The PDK used here is IHP SG13G2 with a modified .lib file: the timing, capacitance and power values were changed, while the .lef, .gds and wire RC files are unchanged. All results below are for the modified .lib, and differ from what the original PDK gives.

<file path="config.mk">
export PLATFORM = ihp-sg13g2
export DESIGN_NAME = corr_controller_flat
export DESIGN_NICKNAME = d
export VERILOG_FILES = /design/src/rtl/corr_ctrl_pkg.sv /design/src/rtl/corr_controller_if.sv /design/src/rtl/corr_controller_band_row_ctr.sv /design/src/rtl/corr_controller.sv /design/src/flat_wrapper.sv
export SDC_FILE = /design/constraint.sdc
export NUM_CORES = 1
export LEC_CHECK = 0
export ABC_AREA = 1
export BUFFER_PORTS_ARGS = -buffer_cell sg13g2_buf_1
export CORE_MARGIN = 25
export CORE_UTILIZATION = 30
export CTS_CLUSTER_DIAMETER = 80
export DETAILED_ROUTE_END_ITERATION = 7
export GPL_TIMING_DRIVEN = 0
export HOLD_SLACK_MARGIN = 0.15
export LIB_FILES = /design/modified/sg13g2_stdcell_typ_1p20V_25C.lib
export PLACE_DENSITY_LB_ADDON = 0.15
export SLEW_MARGIN = 20
export SYNTH_ARGS = -nofsm -noshare
export SYNTH_HDL_FRONTEND = slang
export SYNTH_SLANG_ARGS = --single-unit
</file>
<file path="constraint.sdc">
create_clock -name clk -period 3.4 [get_ports clk]
set_clock_uncertainty 0.15 [all_clocks]
set_input_delay 0.34 -clock clk [delete_from_list [all_inputs] [get_ports clk]]
set_output_delay 0.34 -clock clk [all_outputs]
set_load 0.01 [all_outputs]
</file>
<file path="src/rtl/corr_ctrl_pkg.sv">
// Shared types and constants for the correlation-engine control FSM.
package corr_ctrl_pkg;

  localparam int unsigned ROW_WORDS  = 4;
  localparam int unsigned CNT_W      = 20;
  localparam int unsigned PAD_CYCLES = 3;

  localparam logic [1:0] LAST_ROW = 2'd3;
  localparam logic [1:0] SEL_X    = 2'd0;
  localparam logic [1:0] SEL_Y    = 2'd1;
  localparam logic [1:0] SEL_Z    = 2'd2;

  typedef enum logic [3:0] {
    IDLE, INIT, RD_FILT, RD_ROWS, LD_TAB, CALC, STORE, WR_MEM, PAD, SHIFT, DONE
  } state_t;

  // Every strobe the controller drives toward the datapath and memory.
  typedef struct packed {
    logic       x_sel;
    logic       y_sel;
    logic       z_sel;
    logic       x_en;
    logic       y_en;
    logic       z_en;
    logic [1:0] mem_in_sel;
    logic       mem_read;
    logic       mem_write;
    logic       filt_ld;
    logic       filt_count_en;
    logic       filt_row_sel;
    logic       input_en;
    logic       input_count_en;
    logic [1:0] input_i_sel;
    logic       shift_en;
    logic       in_count_en;
    logic       in_count_ld;
    logic       tab_count_ld;
    logic       count_13_en;
    logic       table_ld;
    logic       mac_rst;
    logic       mac_ld;
    logic       calc_count_en;
    logic       write_buf_ld;
    logic       wr_count_en;
    logic       wr_data_sel;
    logic       done;
  } ctrl_t;

endpackage

</file>
<file path="src/rtl/corr_controller_if.sv">
// Controller <-> datapath bundle: status flags in, control strobes out.
interface corr_controller_if;

  logic       filt_cout;
  logic       input_j_cout;
  logic       calc_done;
  logic       write_mem_cout;
  logic       table_cout;
  logic       it_ends;

  logic       x_sel;
  logic       y_sel;
  logic       z_sel;
  logic       x_en;
  logic       y_en;
  logic       z_en;
  logic [1:0] mem_in_sel;
  logic       mem_read;
  logic       mem_write;
  logic       filt_ld;
  logic       filt_count_en;
  logic       filt_row_sel;
  logic       input_en;
  logic       input_count_en;
  logic [1:0] input_i_sel;
  logic       shift_en;
  logic       in_count_en;
  logic       in_count_ld;
  logic       tab_count_ld;
  logic       count_13_en;
  logic       table_ld;
  logic       mac_rst;
  logic       mac_ld;
  logic       calc_count_en;
  logic       write_buf_ld;
  logic       wr_count_en;
  logic       wr_data_sel;

  modport master (
    input  filt_cout, input_j_cout, calc_done, write_mem_cout, table_cout, it_ends,
    output x_sel, y_sel, z_sel, x_en, y_en, z_en, mem_in_sel, mem_read, mem_write,
           filt_ld, filt_count_en, filt_row_sel, input_en, input_count_en, input_i_sel,
           shift_en, in_count_en, in_count_ld, tab_count_ld, count_13_en, table_ld,
           mac_rst, mac_ld, calc_count_en, write_buf_ld, wr_count_en, wr_data_sel
  );

  modport slave (
    output filt_cout, input_j_cout, calc_done, write_mem_cout, table_cout, it_ends,
    input  x_sel, y_sel, z_sel, x_en, y_en, z_en, mem_in_sel, mem_read, mem_write,
           filt_ld, filt_count_en, filt_row_sel, input_en, input_count_en, input_i_sel,
           shift_en, in_count_en, in_count_ld, tab_count_ld, count_13_en, table_ld,
           mac_rst, mac_ld, calc_count_en, write_buf_ld, wr_count_en, wr_data_sel
  );

endinterface

</file>
<file path="src/rtl/corr_controller_band_row_ctr.sv">
// band_row_ctr: 2-bit index of the band row being written; clear, jump to last row, or step.
module band_row_ctr
  import corr_ctrl_pkg::*;
(
  input  logic       clk,
  input  logic       rst,
  input  logic       clr,
  input  logic       set_last,
  input  logic       inc,
  output logic [1:0] row
);

  always_ff @(posedge clk or negedge rst) begin
    if (!rst) begin
      row <= 2'd0;
    end else if (clr) begin
      row <= 2'd0;
    end else if (set_last) begin
      row <= LAST_ROW;
    end else if (inc) begin
      row <= row + 2'd1;
    end
  end

endmodule

</file>
<file path="src/rtl/corr_controller.sv">
// corr_controller: sequences filter load, band load, 4x4 MAC windows, result writes and band
// shifts for the 2-D correlation engine. Optional cycle counter enabled by CORR_PERF_CNT_EN.
module corr_controller
  import corr_ctrl_pkg::*;
(
  input  logic              clk,
  input  logic              rst,
  input  logic              start,
  corr_controller_if.master dp,
`ifdef CORR_PERF_CNT_EN
  output logic [CNT_W-1:0]  cycle_cnt,
`endif
  output logic              done
);

  state_t     state, state_next;
  logic       phase_b, phase_b_next;
  logic       last_win, last_win_next;
  logic       ends_seen, ends_seen_next;
  logic [1:0] pad_cnt, pad_cnt_next;
  logic [1:0] row;
  logic       row_clr, row_set_last, row_inc;
  ctrl_t      ctrl_d, ctrl_q;

  band_row_ctr u_row (
    .clk      (clk),
    .rst      (rst),
    .clr      (row_clr),
    .set_last (row_set_last),
    .inc      (row_inc),
    .row      (row)
  );

  // Outputs are decoded from the next state and registered, so they track state exactly.
  always_ff @(posedge clk or negedge rst) begin
    if (!rst) begin
      state     <= IDLE;
      phase_b   <= 1'b0;
      last_win  <= 1'b0;
      ends_seen <= 1'b0;
      pad_cnt   <= 2'd0;
      ctrl_q    <= '0;
    end else begin
      state     <= state_next;
      phase_b   <= phase_b_next;
      last_win  <= last_win_next;
      ends_seen <= ends_seen_next;
      pad_cnt   <= pad_cnt_next;
      ctrl_q    <= ctrl_d;
    end
  end

  always_comb begin
    state_next     = state;
    phase_b_next   = 1'b0;
    last_win_next  = last_win;
    ends_seen_next = ends_seen;
    pad_cnt_next   = 2'd0;
    row_clr        = 1'b0;
    row_set_last   = 1'b0;
    row_inc        = 1'b0;
    case (state)
      IDLE: if (start) state_next = INIT;
      INIT: begin
        state_next     = RD_FILT;
        row_clr        = 1'b1;
        last_win_next  = 1'b0;
        ends_seen_next = 1'b0;
      end
      RD_FILT: begin
        phase_b_next = ~phase_b;
        if (phase_b && dp.filt_cout) state_next = RD_ROWS;
      end
      // Band rows 0..3 fill in order; after a shift only row 3 is refilled.
      RD_ROWS: begin
        phase_b_next = ~phase_b;
        if (phase_b && dp.input_j_cout) begin
          if (row == LAST_ROW) state_next = LD_TAB;
          else                 row_inc    = 1'b1;
        end
      end
      LD_TAB: state_next = CALC;
      CALC:   if (dp.calc_done) state_next = STORE;
      STORE: begin
        last_win_next  = dp.table_cout;
        ends_seen_next = dp.it_ends;
        state_next     = (dp.write_mem_cout || dp.table_cout) ? WR_MEM : LD_TAB;
      end
      WR_MEM: state_next = last_win ? PAD : LD_TAB;
      PAD: begin
        pad_cnt_next = pad_cnt + 2'd1;
        if (pad_cnt == 2'(PAD_CYCLES - 1)) state_next = ends_seen ? DONE : SHIFT;
      end
      SHIFT: begin
        row_set_last = 1'b1;
        state_next   = RD_ROWS;
      end
      DONE:    if (!start) state_next = IDLE;
      default: state_next = IDLE;
    endcase
  end

  always_comb begin
    ctrl_d = '0;
    case (state_next)
      INIT: begin
        ctrl_d.x_en         = 1'b1;
        ctrl_d.y_en         = 1'b1;
        ctrl_d.z_en         = 1'b1;
        ctrl_d.in_count_ld  = 1'b1;
        ctrl_d.tab_count_ld = 1'b1;
        ctrl_d.mac_rst      = 1'b1;
      end
      RD_FILT: begin
        if (!phase_b_next) begin
          ctrl_d.mem_in_sel = SEL_X;
          ctrl_d.mem_read   = 1'b1;
        end else begin
          ctrl_d.filt_ld       = 1'b1;
          ctrl_d.filt_count_en = 1'b1;
          ctrl_d.x_en          = 1'b1;
          ctrl_d.x_sel         = 1'b1;
        end
      end
      // Row only moves at phase B or SHIFT, so the phase-A value is the one to write into.
      RD_ROWS: begin
        if (!phase_b_next) begin
          ctrl_d.mem_in_sel = SEL_Y;
          ctrl_d.mem_read   = 1'b1;
        end else begin
          ctrl_d.input_en       = 1'b1;
          ctrl_d.input_count_en = 1'b1;
          ctrl_d.y_en           = 1'b1;
          ctrl_d.y_sel          = 1'b1;
          ctrl_d.input_i_sel    = row;
        end
      end
      LD_TAB: begin
        ctrl_d.table_ld = 1'b1;
        ctrl_d.mac_rst  = 1'b1;
      end
      CALC: begin
        ctrl_d.mac_ld        = 1'b1;
        ctrl_d.calc_count_en = 1'b1;
        ctrl_d.filt_row_sel  = 1'b1;
      end
      STORE: begin
        ctrl_d.write_buf_ld = 1'b1;
        ctrl_d.wr_count_en  = 1'b1;
        ctrl_d.count_13_en  = 1'b1;
      end
      WR_MEM: begin
        ctrl_d.mem_in_sel  = SEL_Z;
        ctrl_d.mem_write   = 1'b1;
        ctrl_d.z_en        = 1'b1;
        ctrl_d.z_sel       = 1'b1;
        ctrl_d.wr_data_sel = last_win_next;
      end
      PAD: ctrl_d.wr_count_en = 1'b1;
      SHIFT: begin
        ctrl_d.shift_en     = 1'b1;
        ctrl_d.in_count_en  = 1'b1;
        ctrl_d.tab_count_ld = 1'b1;
      end
      DONE:    ctrl_d.done = 1'b1;
      default: ctrl_d = '0;
    endcase
  end

`ifdef CORR_PERF_CNT_EN
  // Run-length counter: zeroed at INIT, counts active cycles, saturates, frozen in DONE.
  always_ff @(posedge clk or negedge rst) begin
    if (!rst) begin
      cycle_cnt <= '0;
    end else if (state == INIT) begin
      cycle_cnt <= '0;
    end else if (state != IDLE && state != DONE && cycle_cnt != '1) begin
      cycle_cnt <= cycle_cnt + CNT_W'(1);
    end
  end
`endif

  assign dp.x_sel          = ctrl_q.x_sel;
  assign dp.y_sel          = ctrl_q.y_sel;
  assign dp.z_sel          = ctrl_q.z_sel;
  assign dp.x_en           = ctrl_q.x_en;
  assign dp.y_en           = ctrl_q.y_en;
  assign dp.z_en           = ctrl_q.z_en;
  assign dp.mem_in_sel     = ctrl_q.mem_in_sel;
  assign dp.mem_read       = ctrl_q.mem_read;
  assign dp.mem_write      = ctrl_q.mem_write;
  assign dp.filt_ld        = ctrl_q.filt_ld;
  assign dp.filt_count_en  = ctrl_q.filt_count_en;
  assign dp.filt_row_sel   = ctrl_q.filt_row_sel;
  assign dp.input_en       = ctrl_q.input_en;
  assign dp.input_count_en = ctrl_q.input_count_en;
  assign dp.input_i_sel    = ctrl_q.input_i_sel;
  assign dp.shift_en       = ctrl_q.shift_en;
  assign dp.in_count_en    = ctrl_q.in_count_en;
  assign dp.in_count_ld    = ctrl_q.in_count_ld;
  assign dp.tab_count_ld   = ctrl_q.tab_count_ld;
  assign dp.count_13_en    = ctrl_q.count_13_en;
  assign dp.table_ld       = ctrl_q.table_ld;
  assign dp.mac_rst        = ctrl_q.mac_rst;
  assign dp.mac_ld         = ctrl_q.mac_ld;
  assign dp.calc_count_en  = ctrl_q.calc_count_en;
  assign dp.write_buf_ld   = ctrl_q.write_buf_ld;
  assign dp.wr_count_en    = ctrl_q.wr_count_en;
  assign dp.wr_data_sel    = ctrl_q.wr_data_sel;
  assign done              = ctrl_q.done;

endmodule

</file>
<file path="src/flat_wrapper.sv">
// flat-port wrapper written by rule: the top's interface ports become plain ports
module corr_controller_flat import corr_ctrl_pkg::*;
  (clk, rst, start, done, dp_filt_cout, dp_input_j_cout, dp_calc_done, dp_write_mem_cout, dp_table_cout, dp_it_ends, dp_x_sel, dp_y_sel, dp_z_sel, dp_x_en, dp_y_en, dp_z_en, dp_mem_in_sel, dp_mem_read, dp_mem_write, dp_filt_ld, dp_filt_count_en, dp_filt_row_sel, dp_input_en, dp_input_count_en, dp_input_i_sel, dp_shift_en, dp_in_count_en, dp_in_count_ld, dp_tab_count_ld, dp_count_13_en, dp_table_ld, dp_mac_rst, dp_mac_ld, dp_calc_count_en, dp_write_buf_ld, dp_wr_count_en, dp_wr_data_sel);
  corr_controller_if dp_i ();
  input  logic clk;
  input  logic rst;
  input  logic start;
  output logic done;
  input wire logic [$bits(dp_i.filt_cout)-1:0] dp_filt_cout;
  input wire logic [$bits(dp_i.input_j_cout)-1:0] dp_input_j_cout;
  input wire logic [$bits(dp_i.calc_done)-1:0] dp_calc_done;
  input wire logic [$bits(dp_i.write_mem_cout)-1:0] dp_write_mem_cout;
  input wire logic [$bits(dp_i.table_cout)-1:0] dp_table_cout;
  input wire logic [$bits(dp_i.it_ends)-1:0] dp_it_ends;
  output wire logic [$bits(dp_i.x_sel)-1:0] dp_x_sel;
  output wire logic [$bits(dp_i.y_sel)-1:0] dp_y_sel;
  output wire logic [$bits(dp_i.z_sel)-1:0] dp_z_sel;
  output wire logic [$bits(dp_i.x_en)-1:0] dp_x_en;
  output wire logic [$bits(dp_i.y_en)-1:0] dp_y_en;
  output wire logic [$bits(dp_i.z_en)-1:0] dp_z_en;
  output wire logic [$bits(dp_i.mem_in_sel)-1:0] dp_mem_in_sel;
  output wire logic [$bits(dp_i.mem_read)-1:0] dp_mem_read;
  output wire logic [$bits(dp_i.mem_write)-1:0] dp_mem_write;
  output wire logic [$bits(dp_i.filt_ld)-1:0] dp_filt_ld;
  output wire logic [$bits(dp_i.filt_count_en)-1:0] dp_filt_count_en;
  output wire logic [$bits(dp_i.filt_row_sel)-1:0] dp_filt_row_sel;
  output wire logic [$bits(dp_i.input_en)-1:0] dp_input_en;
  output wire logic [$bits(dp_i.input_count_en)-1:0] dp_input_count_en;
  output wire logic [$bits(dp_i.input_i_sel)-1:0] dp_input_i_sel;
  output wire logic [$bits(dp_i.shift_en)-1:0] dp_shift_en;
  output wire logic [$bits(dp_i.in_count_en)-1:0] dp_in_count_en;
  output wire logic [$bits(dp_i.in_count_ld)-1:0] dp_in_count_ld;
  output wire logic [$bits(dp_i.tab_count_ld)-1:0] dp_tab_count_ld;
  output wire logic [$bits(dp_i.count_13_en)-1:0] dp_count_13_en;
  output wire logic [$bits(dp_i.table_ld)-1:0] dp_table_ld;
  output wire logic [$bits(dp_i.mac_rst)-1:0] dp_mac_rst;
  output wire logic [$bits(dp_i.mac_ld)-1:0] dp_mac_ld;
  output wire logic [$bits(dp_i.calc_count_en)-1:0] dp_calc_count_en;
  output wire logic [$bits(dp_i.write_buf_ld)-1:0] dp_write_buf_ld;
  output wire logic [$bits(dp_i.wr_count_en)-1:0] dp_wr_count_en;
  output wire logic [$bits(dp_i.wr_data_sel)-1:0] dp_wr_data_sel;
  assign dp_i.filt_cout = dp_filt_cout;
  assign dp_i.input_j_cout = dp_input_j_cout;
  assign dp_i.calc_done = dp_calc_done;
  assign dp_i.write_mem_cout = dp_write_mem_cout;
  assign dp_i.table_cout = dp_table_cout;
  assign dp_i.it_ends = dp_it_ends;
  assign dp_x_sel = dp_i.x_sel;
  assign dp_y_sel = dp_i.y_sel;
  assign dp_z_sel = dp_i.z_sel;
  assign dp_x_en = dp_i.x_en;
  assign dp_y_en = dp_i.y_en;
  assign dp_z_en = dp_i.z_en;
  assign dp_mem_in_sel = dp_i.mem_in_sel;
  assign dp_mem_read = dp_i.mem_read;
  assign dp_mem_write = dp_i.mem_write;
  assign dp_filt_ld = dp_i.filt_ld;
  assign dp_filt_count_en = dp_i.filt_count_en;
  assign dp_filt_row_sel = dp_i.filt_row_sel;
  assign dp_input_en = dp_i.input_en;
  assign dp_input_count_en = dp_i.input_count_en;
  assign dp_input_i_sel = dp_i.input_i_sel;
  assign dp_shift_en = dp_i.shift_en;
  assign dp_in_count_en = dp_i.in_count_en;
  assign dp_in_count_ld = dp_i.in_count_ld;
  assign dp_tab_count_ld = dp_i.tab_count_ld;
  assign dp_count_13_en = dp_i.count_13_en;
  assign dp_table_ld = dp_i.table_ld;
  assign dp_mac_rst = dp_i.mac_rst;
  assign dp_mac_ld = dp_i.mac_ld;
  assign dp_calc_count_en = dp_i.calc_count_en;
  assign dp_write_buf_ld = dp_i.write_buf_ld;
  assign dp_wr_count_en = dp_i.wr_count_en;
  assign dp_wr_data_sel = dp_i.wr_data_sel;
  corr_controller u_core (.clk(clk), .rst(rst), .start(start), .dp(dp_i), .done(done));
endmodule
</file>
<file path="ihp-sg13g2_excerpts/config.mk">
# Some lines of ihp-sg13g2/config.mk
# A value set with ?= is a default, which the design's own settings replace.
export DONT_USE_CELLS += \
sg13g2_lgcp_1 \
sg13g2_sighold \
sg13g2_slgcp_1 \
sg13g2_dfrbp_2
export MIN_ROUTING_LAYER    ?= Metal2
export MAX_ROUTING_LAYER    ?= Metal5
</file>
<file path="ihp-sg13g2_excerpts/tech.lef">
# Some lines of ihp-sg13g2/lef/sg13g2_tech.lef
LAYER Metal2
  TYPE ROUTING ;
  DIRECTION VERTICAL ;
  PITCH 0.48 ;
  WIDTH 0.20 ;
END Metal2
LAYER Metal3
  TYPE ROUTING ;
  DIRECTION HORIZONTAL ;
  PITCH 0.42 ;
  WIDTH 0.20 ;
END Metal3
LAYER Metal4
  TYPE ROUTING ;
  DIRECTION VERTICAL ;
  PITCH 0.48 ;
  WIDTH 0.20 ;
END Metal4
LAYER Metal5
  TYPE ROUTING ;
  DIRECTION HORIZONTAL ;
  PITCH 0.42 ;
  WIDTH 0.20 ;
END Metal5
# Some lines of ihp-sg13g2/lef/sg13g2_stdcell.lef
SITE CoreSite
  CLASS CORE ;
  SIZE 0.48 BY 3.78 ;
END CoreSite
</file>
<file path="ihp-sg13g2_excerpts/setRC.tcl">
# Some lines of ihp-sg13g2/setRC.tcl
# Resistance in kohm and capacitance in pF, per um of wire. Final timing uses extracted values instead.
set_layer_rc -layer Metal2 -resistance 2.53519E-03 -capacitance 1.69121E-04
set_layer_rc -layer Metal3 -resistance 1.54329E-03 -capacitance 1.82832E-04
set_layer_rc -layer Metal4 -resistance 6.31424E-04 -capacitance 1.66454E-04
set_layer_rc -layer Metal5 -resistance 6.84051E-04 -capacitance 8.57431E-05
set_wire_rc -signal -resistance 2.07259E-03 -capacitance 1.73072E-04
set_wire_rc -clock -resistance 2.48603E-03 -capacitance 1.44812E-04
</file>
<file path="ihp-sg13g2_excerpts/modified/cells.lib">
/* modified .lib (not the original values) */
/* An excerpt, not the whole library; the values are the modified ones that the flow read. Cells:
   for some kinds of gate, the type with the most instances after synthesis. It also covers part of
   the worst setup path after synthesis. Delay tables are given for some arcs of that path, cut to
   the rows and columns near its slews and loads. Where several tables fit an arc's edges, the
   slowest sets its delay; tables that set no delay on this path are left out. The other tables are
   samples, cut to their first index points. Everything else is left out. */
/* /design/modified/sg13g2_stdcell_typ_1p20V_25C.lib (modified) */
library (sg13g2_stdcell_typ_1p20V_25C) {
  delay_model : table_lookup;
  capacitive_load_unit (1,pf);
  leakage_power_unit : "1pW";
  time_unit : "1ns";
  voltage_unit : "1V";
  nom_voltage : 1.2;
  power_lut_template (POWER_7x7ds1) {
    variable_1 : input_transition_time;
    variable_2 : total_output_net_capacitance;
  }
  lu_table_template (TIMING_DELAY_7x7ds1) {
    variable_1 : input_net_transition;
    variable_2 : total_output_net_capacitance;
  }
  power_lut_template (passive_POWER_7x1ds1) {
    variable_1 : input_transition_time;
  }
  cell (sg13g2_a21oi_1) {
    area : 9.072;
    cell_leakage_power : 191.177;
    pin (Y) {
      direction : "output";
      function : "!((A1*A2)+B1)";
      max_capacitance : 0.3;
      internal_power () {
        related_pin : "B1";
        rise_power (POWER_7x7ds1) {
          index_1 ("0.0186, 0.0966");
          index_2 ("0.001, 0.0234, 0.039");
          values ( \
            "0.00359379, 0.00431083, 0.00424468", \
            "0.00349853, 0.00391202, 0.00398898" \
          );
        }
      }
    }
    pin (A1) {
      direction : "input";
      capacitance : 0.00301392;
    }
    pin (A2) {
      direction : "input";
      capacitance : 0.00304949;
    }
    pin (B1) {
      direction : "input";
      capacitance : 0.00287829;
    }
  }
  cell (sg13g2_a21oi_2) {
    area : 14.5152;
    pin (Y) {
      direction : "output";
      function : "!((A1*A2)+B1)";
      max_capacitance : 0.6;
      timing () {
        related_pin : "B1";
        timing_sense : negative_unate;
        timing_type : combinational;
        when : "(A1 * !A2)";
        cell_rise (TIMING_DELAY_7x7ds1) {
          index_1 ("0.0186, 0.0966");
          index_2 ("0.001, 0.0468");
          values ( \
            "0.0313554, 0.138214", \
            "0.0515224, 0.165699" \
          );
        }
      }
    }
    pin (A1) {
      direction : "input";
      capacitance : 0.00581304;
    }
    pin (A2) {
      direction : "input";
      capacitance : 0.00608028;
    }
    pin (B1) {
      direction : "input";
      capacitance : 0.00564011;
    }
  }
  cell (sg13g2_and2_1) {
    area : 9.072;
    cell_leakage_power : 154.123;
    pin (X) {
      direction : "output";
      function : "(A*B)";
      max_capacitance : 0.3;
      internal_power () {
        related_pin : "B";
        rise_power (POWER_7x7ds1) {
          index_1 ("0.0186, 0.0966, 0.174");
          index_2 ("0.001, 0.0234, 0.039");
          values ( \
            "0.0110453, 0.0116142, 0.0116175", \
            "0.0106969, 0.0112061, 0.0113423", \
            "0.0106334, 0.0110579, 0.011107" \
          );
        }
      }
    }
    pin (A) {
      direction : "input";
      capacitance : 0.00274596;
    }
    pin (B) {
      direction : "input";
      capacitance : 0.00273901;
    }
  }
  cell (sg13g2_and3_1) {
    area : 12.7008;
    pin (X) {
      direction : "output";
      function : "(A*B*C)";
      max_capacitance : 0.3;
      timing () {
        related_pin : "A";
        timing_sense : positive_unate;
        timing_type : combinational;
        cell_fall (TIMING_DELAY_7x7ds1) {
          index_1 ("0.0186, 0.0966, 0.174");
          index_2 ("0.001, 0.0234");
          values ( \
            "0.0458516, 0.0891936", \
            "0.0722352, 0.116696", \
            "0.0891495, 0.134875" \
          );
        }
      }
    }
    pin (A) {
      direction : "input";
      capacitance : 0.00273858;
    }
    pin (B) {
      direction : "input";
      capacitance : 0.00271556;
    }
    pin (C) {
      direction : "input";
      capacitance : 0.00272428;
    }
  }
  cell (sg13g2_buf_1) {
    area : 7.2576;
    cell_leakage_power : 154.444;
    pin (X) {
      direction : "output";
      function : "A";
      max_capacitance : 0.3;
    }
    pin (A) {
      direction : "input";
      capacitance : 0.00187861;
    }
  }
  cell (sg13g2_buf_8) {
    area : 23.5872;
    pin (X) {
      direction : "output";
      function : "A";
      max_capacitance : 2.4;
      timing () {
        related_pin : "A";
        timing_sense : positive_unate;
        timing_type : combinational;
        cell_fall (TIMING_DELAY_7x7ds1) {
          index_1 ("0.0186, 0.0966");
          index_2 ("0.001, 0.1872");
          values ( \
            "0.0643016, 0.131156", \
            "0.102202, 0.17029" \
          );
        }
      }
    }
    pin (A) {
      direction : "input";
      capacitance : 0.0071096;
    }
  }
  cell (sg13g2_dfrbpq_1) {
    area : 48.9888;
    cell_leakage_power : 546.252;
    pin (Q) {
      direction : "output";
      function : "IQ";
      max_capacitance : 0.3;
      timing () {
        related_pin : "CLK";
        timing_sense : non_unate;
        timing_type : rising_edge;
        cell_rise (TIMING_DELAY_7x7ds1) {
          index_1 ("0.0186, 0.0966");
          index_2 ("0.0234, 0.039");
          values ( \
            "0.285807, 0.341685", \
            "0.335016, 0.391043" \
          );
        }
      }
    }
    pin (CLK) {
      direction : "input";
      capacitance : 0.00332362;
      internal_power () {
        rise_power (passive_POWER_7x1ds1) {
          index_1 ("0.0186, 0.0966");
          values ( \
            "0.0134771, 0.0130058" \
          );
        }
      }
    }
    pin (D) {
      direction : "input";
      capacitance : 0.00170354;
    }
    pin (RESET_B) {
      direction : "input";
      capacitance : 0.00610399;
    }
    ff (IQ,IQN) {
      clear : "RESET_B'";
      clocked_on : "CLK";
      next_state : "D";
    }
  }
  cell (sg13g2_inv_1) {
    area : 5.4432;
    cell_leakage_power : 103.955;
    pin (Y) {
      direction : "output";
      function : "!(A)";
      max_capacitance : 0.3;
    }
    pin (A) {
      direction : "input";
      capacitance : 0.00283878;
    }
  }
  cell (sg13g2_inv_2) {
    area : 7.2576;
    pin (Y) {
      direction : "output";
      function : "!(A)";
      max_capacitance : 0.6;
      timing () {
        related_pin : "A";
        timing_sense : negative_unate;
        timing_type : combinational;
        cell_fall (TIMING_DELAY_7x7ds1) {
          index_1 ("0.0186, 0.0966");
          index_2 ("0.001, 0.0468, 0.078");
          values ( \
            "0.0216285, 0.0895836, 0.132695", \
            "0.0427726, 0.146561, 0.1938" \
          );
        }
      }
    }
    pin (A) {
      direction : "input";
      capacitance : 0.00561813;
    }
  }
  cell (sg13g2_nand2_1) {
    area : 7.2576;
    cell_leakage_power : 111.306;
    pin (Y) {
      direction : "output";
      function : "!(A*B)";
      max_capacitance : 0.3;
    }
    pin (A) {
      direction : "input";
      capacitance : 0.00265506;
    }
    pin (B) {
      direction : "input";
      capacitance : 0.00273987;
    }
  }
  cell (sg13g2_nand2_2) {
    area : 10.8864;
    pin (Y) {
      direction : "output";
      function : "!(A*B)";
      max_capacitance : 0.6;
      timing () {
        related_pin : "A";
        timing_sense : negative_unate;
        timing_type : combinational;
        cell_fall (TIMING_DELAY_7x7ds1) {
          index_1 ("0.0186, 0.0966, 0.174");
          index_2 ("0.001, 0.0468, 0.078");
          values ( \
            "0.0383074, 0.177312, 0.269079", \
            "0.0671566, 0.234441, 0.327324", \
            "0.083434, 0.284063, 0.382644" \
          );
        }
      }
    }
    pin (A) {
      direction : "input";
      capacitance : 0.00514429;
    }
    pin (B) {
      direction : "input";
      capacitance : 0.00525608;
    }
  }
  cell (sg13g2_nor2_2) {
    area : 10.8864;
    cell_leakage_power : 204.009;
    pin (Y) {
      direction : "output";
      function : "!(A+B)";
      max_capacitance : 0.3;
      timing () {
        related_pin : "A";
        timing_sense : negative_unate;
        timing_type : combinational;
        cell_rise (TIMING_DELAY_7x7ds1) {
          index_1 ("0.0186, 0.0966");
          index_2 ("0.001, 0.0234");
          values ( \
            "0.0421522, 0.113637", \
            "0.0671191, 0.146481" \
          );
        }
      }
    }
    pin (A) {
      direction : "input";
      capacitance : 0.00557119;
    }
    pin (B) {
      direction : "input";
      capacitance : 0.00538015;
    }
  }
}
</file>
(results with the modified .lib)
# Yosys cells after proc, flatten, opt, wreduce, memory -nomap -nowiden
# Index checks and enable logic that the tools add are counted.
[totals]
elab_cells = 117
ff_bits = 39
[op_classes]
n_eq_ne = 22
add_sub_neg = 2
reduce_logical = 11
muxes = 49
bitwise = 1
[ops]
columns = ["cell", "count"]
rows = [
  ["$pmux W4 S11", 1],
  ["$mux W4", 10],
  ["$eq A4 B3 Y1 const B", 8],
  ["$eq A4 B4 Y1 const B", 6],
  ["$mux W2", 11],
  ["$mux W1", 21],
  ["$eq A4 B2 Y1 const B", 4],
  ["$pmux W1 S2", 5],
  ["$reduce_or A2 Y1", 5],
  ["$eq A4 B1 Y1 const B", 2],
  ["$pmux W2 S3", 1],
  ["$add A2 B1 Y2 const B", 2],
  ["$eq A2 B2 Y1 const B", 2],
  ["$logic_not A4 Y1", 1],
  ["$reduce_bool A3 Y1", 1],
  ["$logic_and A1 B1 Y1", 2],
  ["$reduce_bool A2 Y1", 1],
  ["$logic_or A1 B1 Y1", 1],
  ["$not A1 Y1", 1],
]

# Longest topological paths before layout
[depth]
depth_word = 7
depth_mapped = 11
ltp_nobuf = 11

# Modules after synthesis
# Synthesis repeated with hierarchy kept, for this count alone.
[unflattened]
cells_unflattened = 160
area_unflattened_um2 = 2632.5
[by_module_without_submodules]
columns = ["mod", "cells_each", "area_per_inst_um2", "seq_area_each_um2", "instances"]
rows = [
  ["corr_controller", 142, 2400.3, 1420.7, 1],
  ["band_row_ctr", 18, 232.2, 98.0, 1],
]

# Worst setup path after synthesis
# OpenSTA, ideal clock, no wires.
[synth_timing]
path_kind = "flip-flop to flip-flop"
from = "reg u_core.state[2]"
to = "reg u_core.ctrl_q (netlist bit u_core.dp.x_en)"
setup_time_ns = 0.147
slack_ns = 2.113
stages_incl_launch_ff = 12
arrival_time_ns = 0.990
period_less_slack_ns = 1.287
t_required_ns = 3.103
path_cell_list = "dfrbpq_1 -> nor2_2 -> and3_1 -> buf_8 -> a21oi_2 -> inv_2 -> nor2_2 -> nand2_2 -> nor2_2 -> and2_2 -> nor2_2 -> inv_2"
[synth_rtl]
columns = ["element", "line_no", "text"]
rows = [
  ["start, declared", "corr_controller.sv:16", "state_t state, state_next;"],
  ["start signal, assigned", "corr_controller.sv:44", "state <= state_next;"],
  ["end signal, assigned", "corr_controller.sv:49", "ctrl_q <= ctrl_d;"],
  ["end, declared", "corr_controller.sv:23", "ctrl_t ctrl_d, ctrl_q;"],
]

# The excerpt's cells in the synthesized netlist
[synth_cell_usage]
columns = ["cell_type", "count", "total_area_um2"]
rows = [
  ["dfrbpq_1", 31, 1518.7],
  ["inv_1", 18, 98.0],
  ["and2_1", 16, 145.2],
  ["a21oi_1", 12, 108.9],
  ["nor2_2", 10, 108.9],
  ["buf_1", 10, 72.6],
  ["and3_1", 9, 114.3],
  ["nand2_1", 8, 58.1],
  ["inv_2", 4, 29.0],
  ["nand2_2", 2, 21.8],
  ["buf_8", 1, 23.6],
  ["a21oi_2", 1, 14.5],
  ["types not in the excerpt (10)", 25, 244.8],
  ["all cells", 147, 2558.2],
]

# Cell delays on the worst setup path before layout
# OpenSTA, ideal clock, no wires.
[synth_launch]
path_kind = "flip-flop to flip-flop"
launch_clk_at_ns = 0.0000
[synth_arcs]
columns = ["cell_type", "pins", "edge_in_out", "input_transition_ns", "output_load_pF", "arc_delay_ns"]
rows = [
  ["dfrbpq_1", "CLK -> Q", "rise -> rise", 0.0000, 0.0251, 0.2801],
  ["nor2_2", "A -> Y", "rise -> fall", 0.1418, 0.0172, 0.1007],
  ["and3_1", "A -> X", "fall -> fall", 0.0668, 0.0070, 0.0739],
  ["buf_8", "A -> X", "fall -> fall", 0.0258, 0.0214, 0.0752],
  ["a21oi_2", "B1 -> Y", "fall -> rise", 0.0243, 0.0057, 0.0439],
  ["inv_2", "A -> Y", "rise -> fall", 0.0404, 0.0073, 0.0383],
  ["nor2_2", "A -> Y", "fall -> rise", 0.0265, 0.0082, 0.0680],
  ["nand2_2", "A -> Y", "rise -> fall", 0.0632, 0.0176, 0.1112],
  ["nor2_2", "B -> Y", "fall -> rise", 0.0967, 0.0028, 0.0620],
  ["and2_2", "A -> X", "rise -> rise", 0.0479, 0.0072, 0.0808],
  ["nor2_2", "B -> Y", "rise -> fall", 0.0305, 0.0055, 0.0309],
  ["inv_2", "A -> Y", "fall -> rise", 0.0226, 0.0017, 0.0246],
]
[synth_capture]
arrival_time_ns = 0.9896
t_required_ns = 3.1029
slack_ns = 2.1132

(results with the modified .lib)
==> results.yml <==
outcome:
  status: "complete, no violations"
setup_path:
  cpMaxStageDelayCell: "dlygate4sd3_1"
  cell_by_cell_trace_of_the_critical_path: "dlygate4sd3_1 > buf_1 > nor2_1 > inv_1 > a21oi_2 > inv_2 > nor2_2 > nand2_2 > nor2_2 > and2_2 > nor2_2 > inv_2"
  worst_ep_required_time_ns: 3.33
  critical_path_at_ns: 1.46
  cp_max_fo: 5
  cp_common_cell: "nor2_2"
  element_type_at_the_critical_path_end: "register"
  setup.worst_path.start_class: "input port"
  cpPeakStageDelay_ns: 0.36
  critical_path_class: "input port to register"
die:
  fp.coreArea_sq_um: 8317
  dieWidth_microns: 142.3
  placement_rows: 24
  dieHeight_microns: 142.3
  floorplan.io_pins: 39
  inserted_tap_cell_count: 0
  die_area_sq_um: 20260
  initial_core_util_pct: 30.76
clock_tree:
  numClockSinks: 31
  clk-insertion-delay-late_ns: 0.22
  path_clk_slew_ns: 0.04
  clk_root_buffer_cell: "buf_4"
  tritoncts: "done"
  clock_tree.htree_level_count: 3
  numCtsBuffers: 9
  ctsLongestPathBuffers: 2
placement:
  place.detailed.hpwl_microns: 4037
  gpl.final_weighted_congestion: 0.5144
  buffer_ports.inserted: 38
sta:
  final_min_period_over_clock_period_pct: 45.14
  final_hold_violating_endpoints: 0
  timing.slew.headroom_pct: 86.38
  maximum_clock_frequency_ghz: 0.6515
  grt_setup_unrepaired: "no"
  tns_ns: 0
  fanout_violations: 0
  tightest_slew_ns: 0.3415
  setup_viol_count_final: 0
  post-route-min-period_ns: 1.535
  final_max_slew_viol_count: 0
global_routing:
  initial_antenna_violation_count: 0
  gr-total-overflow: 0
  number_of_global_route_vias_before_repair: 1179
  grt_util_all_layers_pct: 3.785
  largest_net_degree_at_the_start_of_global_routing: 9
  grt_pass1_wl_microns: 7783
final_layout:
  final_net_count: 213
  sequential_cell_area_sq_um: 1519
  multi_input_comb_area_sq_um: 816.5
  antenna_cells: 0
  syn_to_final_growth_pct: 19.79
  post-route-util_pct: 36.85
  drive_gt1_share_pct: 15.76
  n_fill_cell: 546
logic_synthesis:
  post_synth_main_area_contributors: "dfrbpq_1 59%, and2_1 5.7%, and3_1 4.5%"
  syn-cell-area_sq_um: 2558
  ys_seq_elements: 31
  postSynthAreaPerCell_sq_um: 17.40
  synth_top_cell_area_share_pct: 59.37
  post-synth-top-area-cell: "dfrbpq_1"
  synth_warnings: 1
  synthesis.instances: 147
  synth.yosys.seq_area_share_pct: 59.37
  syn_nets: 156
  yosys.cell_types.count: 22
power:
  switching_share_pct: 24.14
  p_int_mw: 1.035
  pwr-share-clk_pct: 14.3
  static-leakage-power_nw: 379.3
  share_seq_of_total_power_pct: 58.7
  power_switching_mw: 0.3294
  vdd.ir_drop.worst_mv: 1.814
  power.density_cell_area_nw_per_um2: 445.2
  combPwrFrac_pct: 26.9
worst_hold_path:
  hold_removal_path_class: "register to register"
routing:
  drc_errors: 0
  drt_first_iter_violations: 29
  vias_per_cell: 5.409
  drt_pre_antenna_iters: 4
  totalWireLength_microns: 4980
  detail_route.wl_per_cell_microns: 24.53
  drt.antenna.violating_nets: 0
  routed-via-count: 1098
flow_run:
  max_cap_viol_count: 0
## worst max-delay path: cells and delay by family
kind	cells	cell delay, ns
AOI/OAI and AO/OA	1	0.06
and+or+nand+nor	6	0.48
buffers and inverters	5	0.59
## layout by cell type, fill, tap and decap left out, drive strengths merged
master       count
buf             64
nand3            2
a22oi            4
nor2            18
dlygate4sd3      3
a21oi           13
nor4             1
inv             22
nor2b            3
nand2b           1
nand2           10
dfrbpq          31
and2            17
and3             9
nor3             5
## path summary, 6_finish.rpt
path                       slack (ns)  cells past startpoint         startpoint                 to
min in group asynchronous        0.31                      2                rst    u_core.dp.x_sel
hold reg to reg                  0.20                      1  u_core.pad_cnt[0]  u_core.pad_cnt[0]
max in group asynchronous        2.15                      4                rst     u_core.dp.x_en
setup / recovery                 1.87                     12      dp_table_cout     u_core.dp.x_en
hold / removal                   0.20                      1  u_core.pad_cnt[0]  u_core.pad_cnt[0]
setup reg to reg                 1.91                     11    u_core.state[2]     u_core.dp.y_en
## cells in the mapped netlist, drive strengths merged
library cell and count:
inv 22, and3 9, dfrbpq 31, nor2b 3, nand3 2, nand2 10
and2 17, buf 11, a22oi 4, a21oi 13, nand2b 1, nor2 18
nor3 5, nor4 1
## power groups by stage
stage / registers (mW) / clock network [mW] / logic [mW]
5_1_grt: 0.808 / 0.220 / 0.420
3_3_place_gp: 0.808 / 0 / 0.370
3_5_place_dp: 0.809 / 0 / 0.375
4_1_cts: 0.802 / 0.201 / 0.379
2_1_floorplan: 0.814 / 0 / 0.257
6_report: 0.801 / 0.195 / 0.368
## repair_timing
item	4_1_cts	5_1_grt
hold endpoints to repair	2	1
setup buffers	0	0
resized for setup	0	0
hold buffers	2	1
## flip-flops by register name (all words and copies together), names as in the netlist, 2 cells and up
register / count
u_core.state: 4
u_core.dp.input_i_sel: 2
u_core.dp.mem_in_sel: 2
u_core.pad_cnt: 2
u_core.u_row.row: 2
## per-layer routing
layer	wire length, microns	track usage (%)	up-vias
Metal5	0	0	-
Metal4	140	0.3497	0
Metal3	2035	5.270	25
Metal2	2804	10.16	479
Metal1	-	-	594
## kinds of logic after synthesis
kind of cell	count (synthesis)	share of synthesized area (%)
DFF	31	59.37
and+or+nand+nor	66	25.39
AOI/OAI and AO/OA	17	6.519
buffers and inverters	33	8.724
## layout make-up
type / count / area share, %
flip-flops and latches: 31 / 49.56
multi-input cells: 83 / 26.64
repair buffers: 46 / 11.78
clock buffers: 10 / 4.737
inverters: 22 / 4.144
plain buffers: 11 / 3.138
## per-stage QoR
step	hold WS (ns)	power (mW)	instance area, sq um	cells	setup slack (ns)
4_1_cts	0.1563	1.382	3048	202	1.863
6_report	0.1973	1.364	3065	203	1.865
2_1_floorplan	0.1643	1.071	2558	147	2.113
5_1_grt	0.2147	1.448	3065	203	1.732
3_3_place_gp	0.1789	1.178	2834	185	1.699
3_5_place_dp	0.1852	1.185	2870	190	1.897
Note: power is estimated with default switching activity, not from simulation.
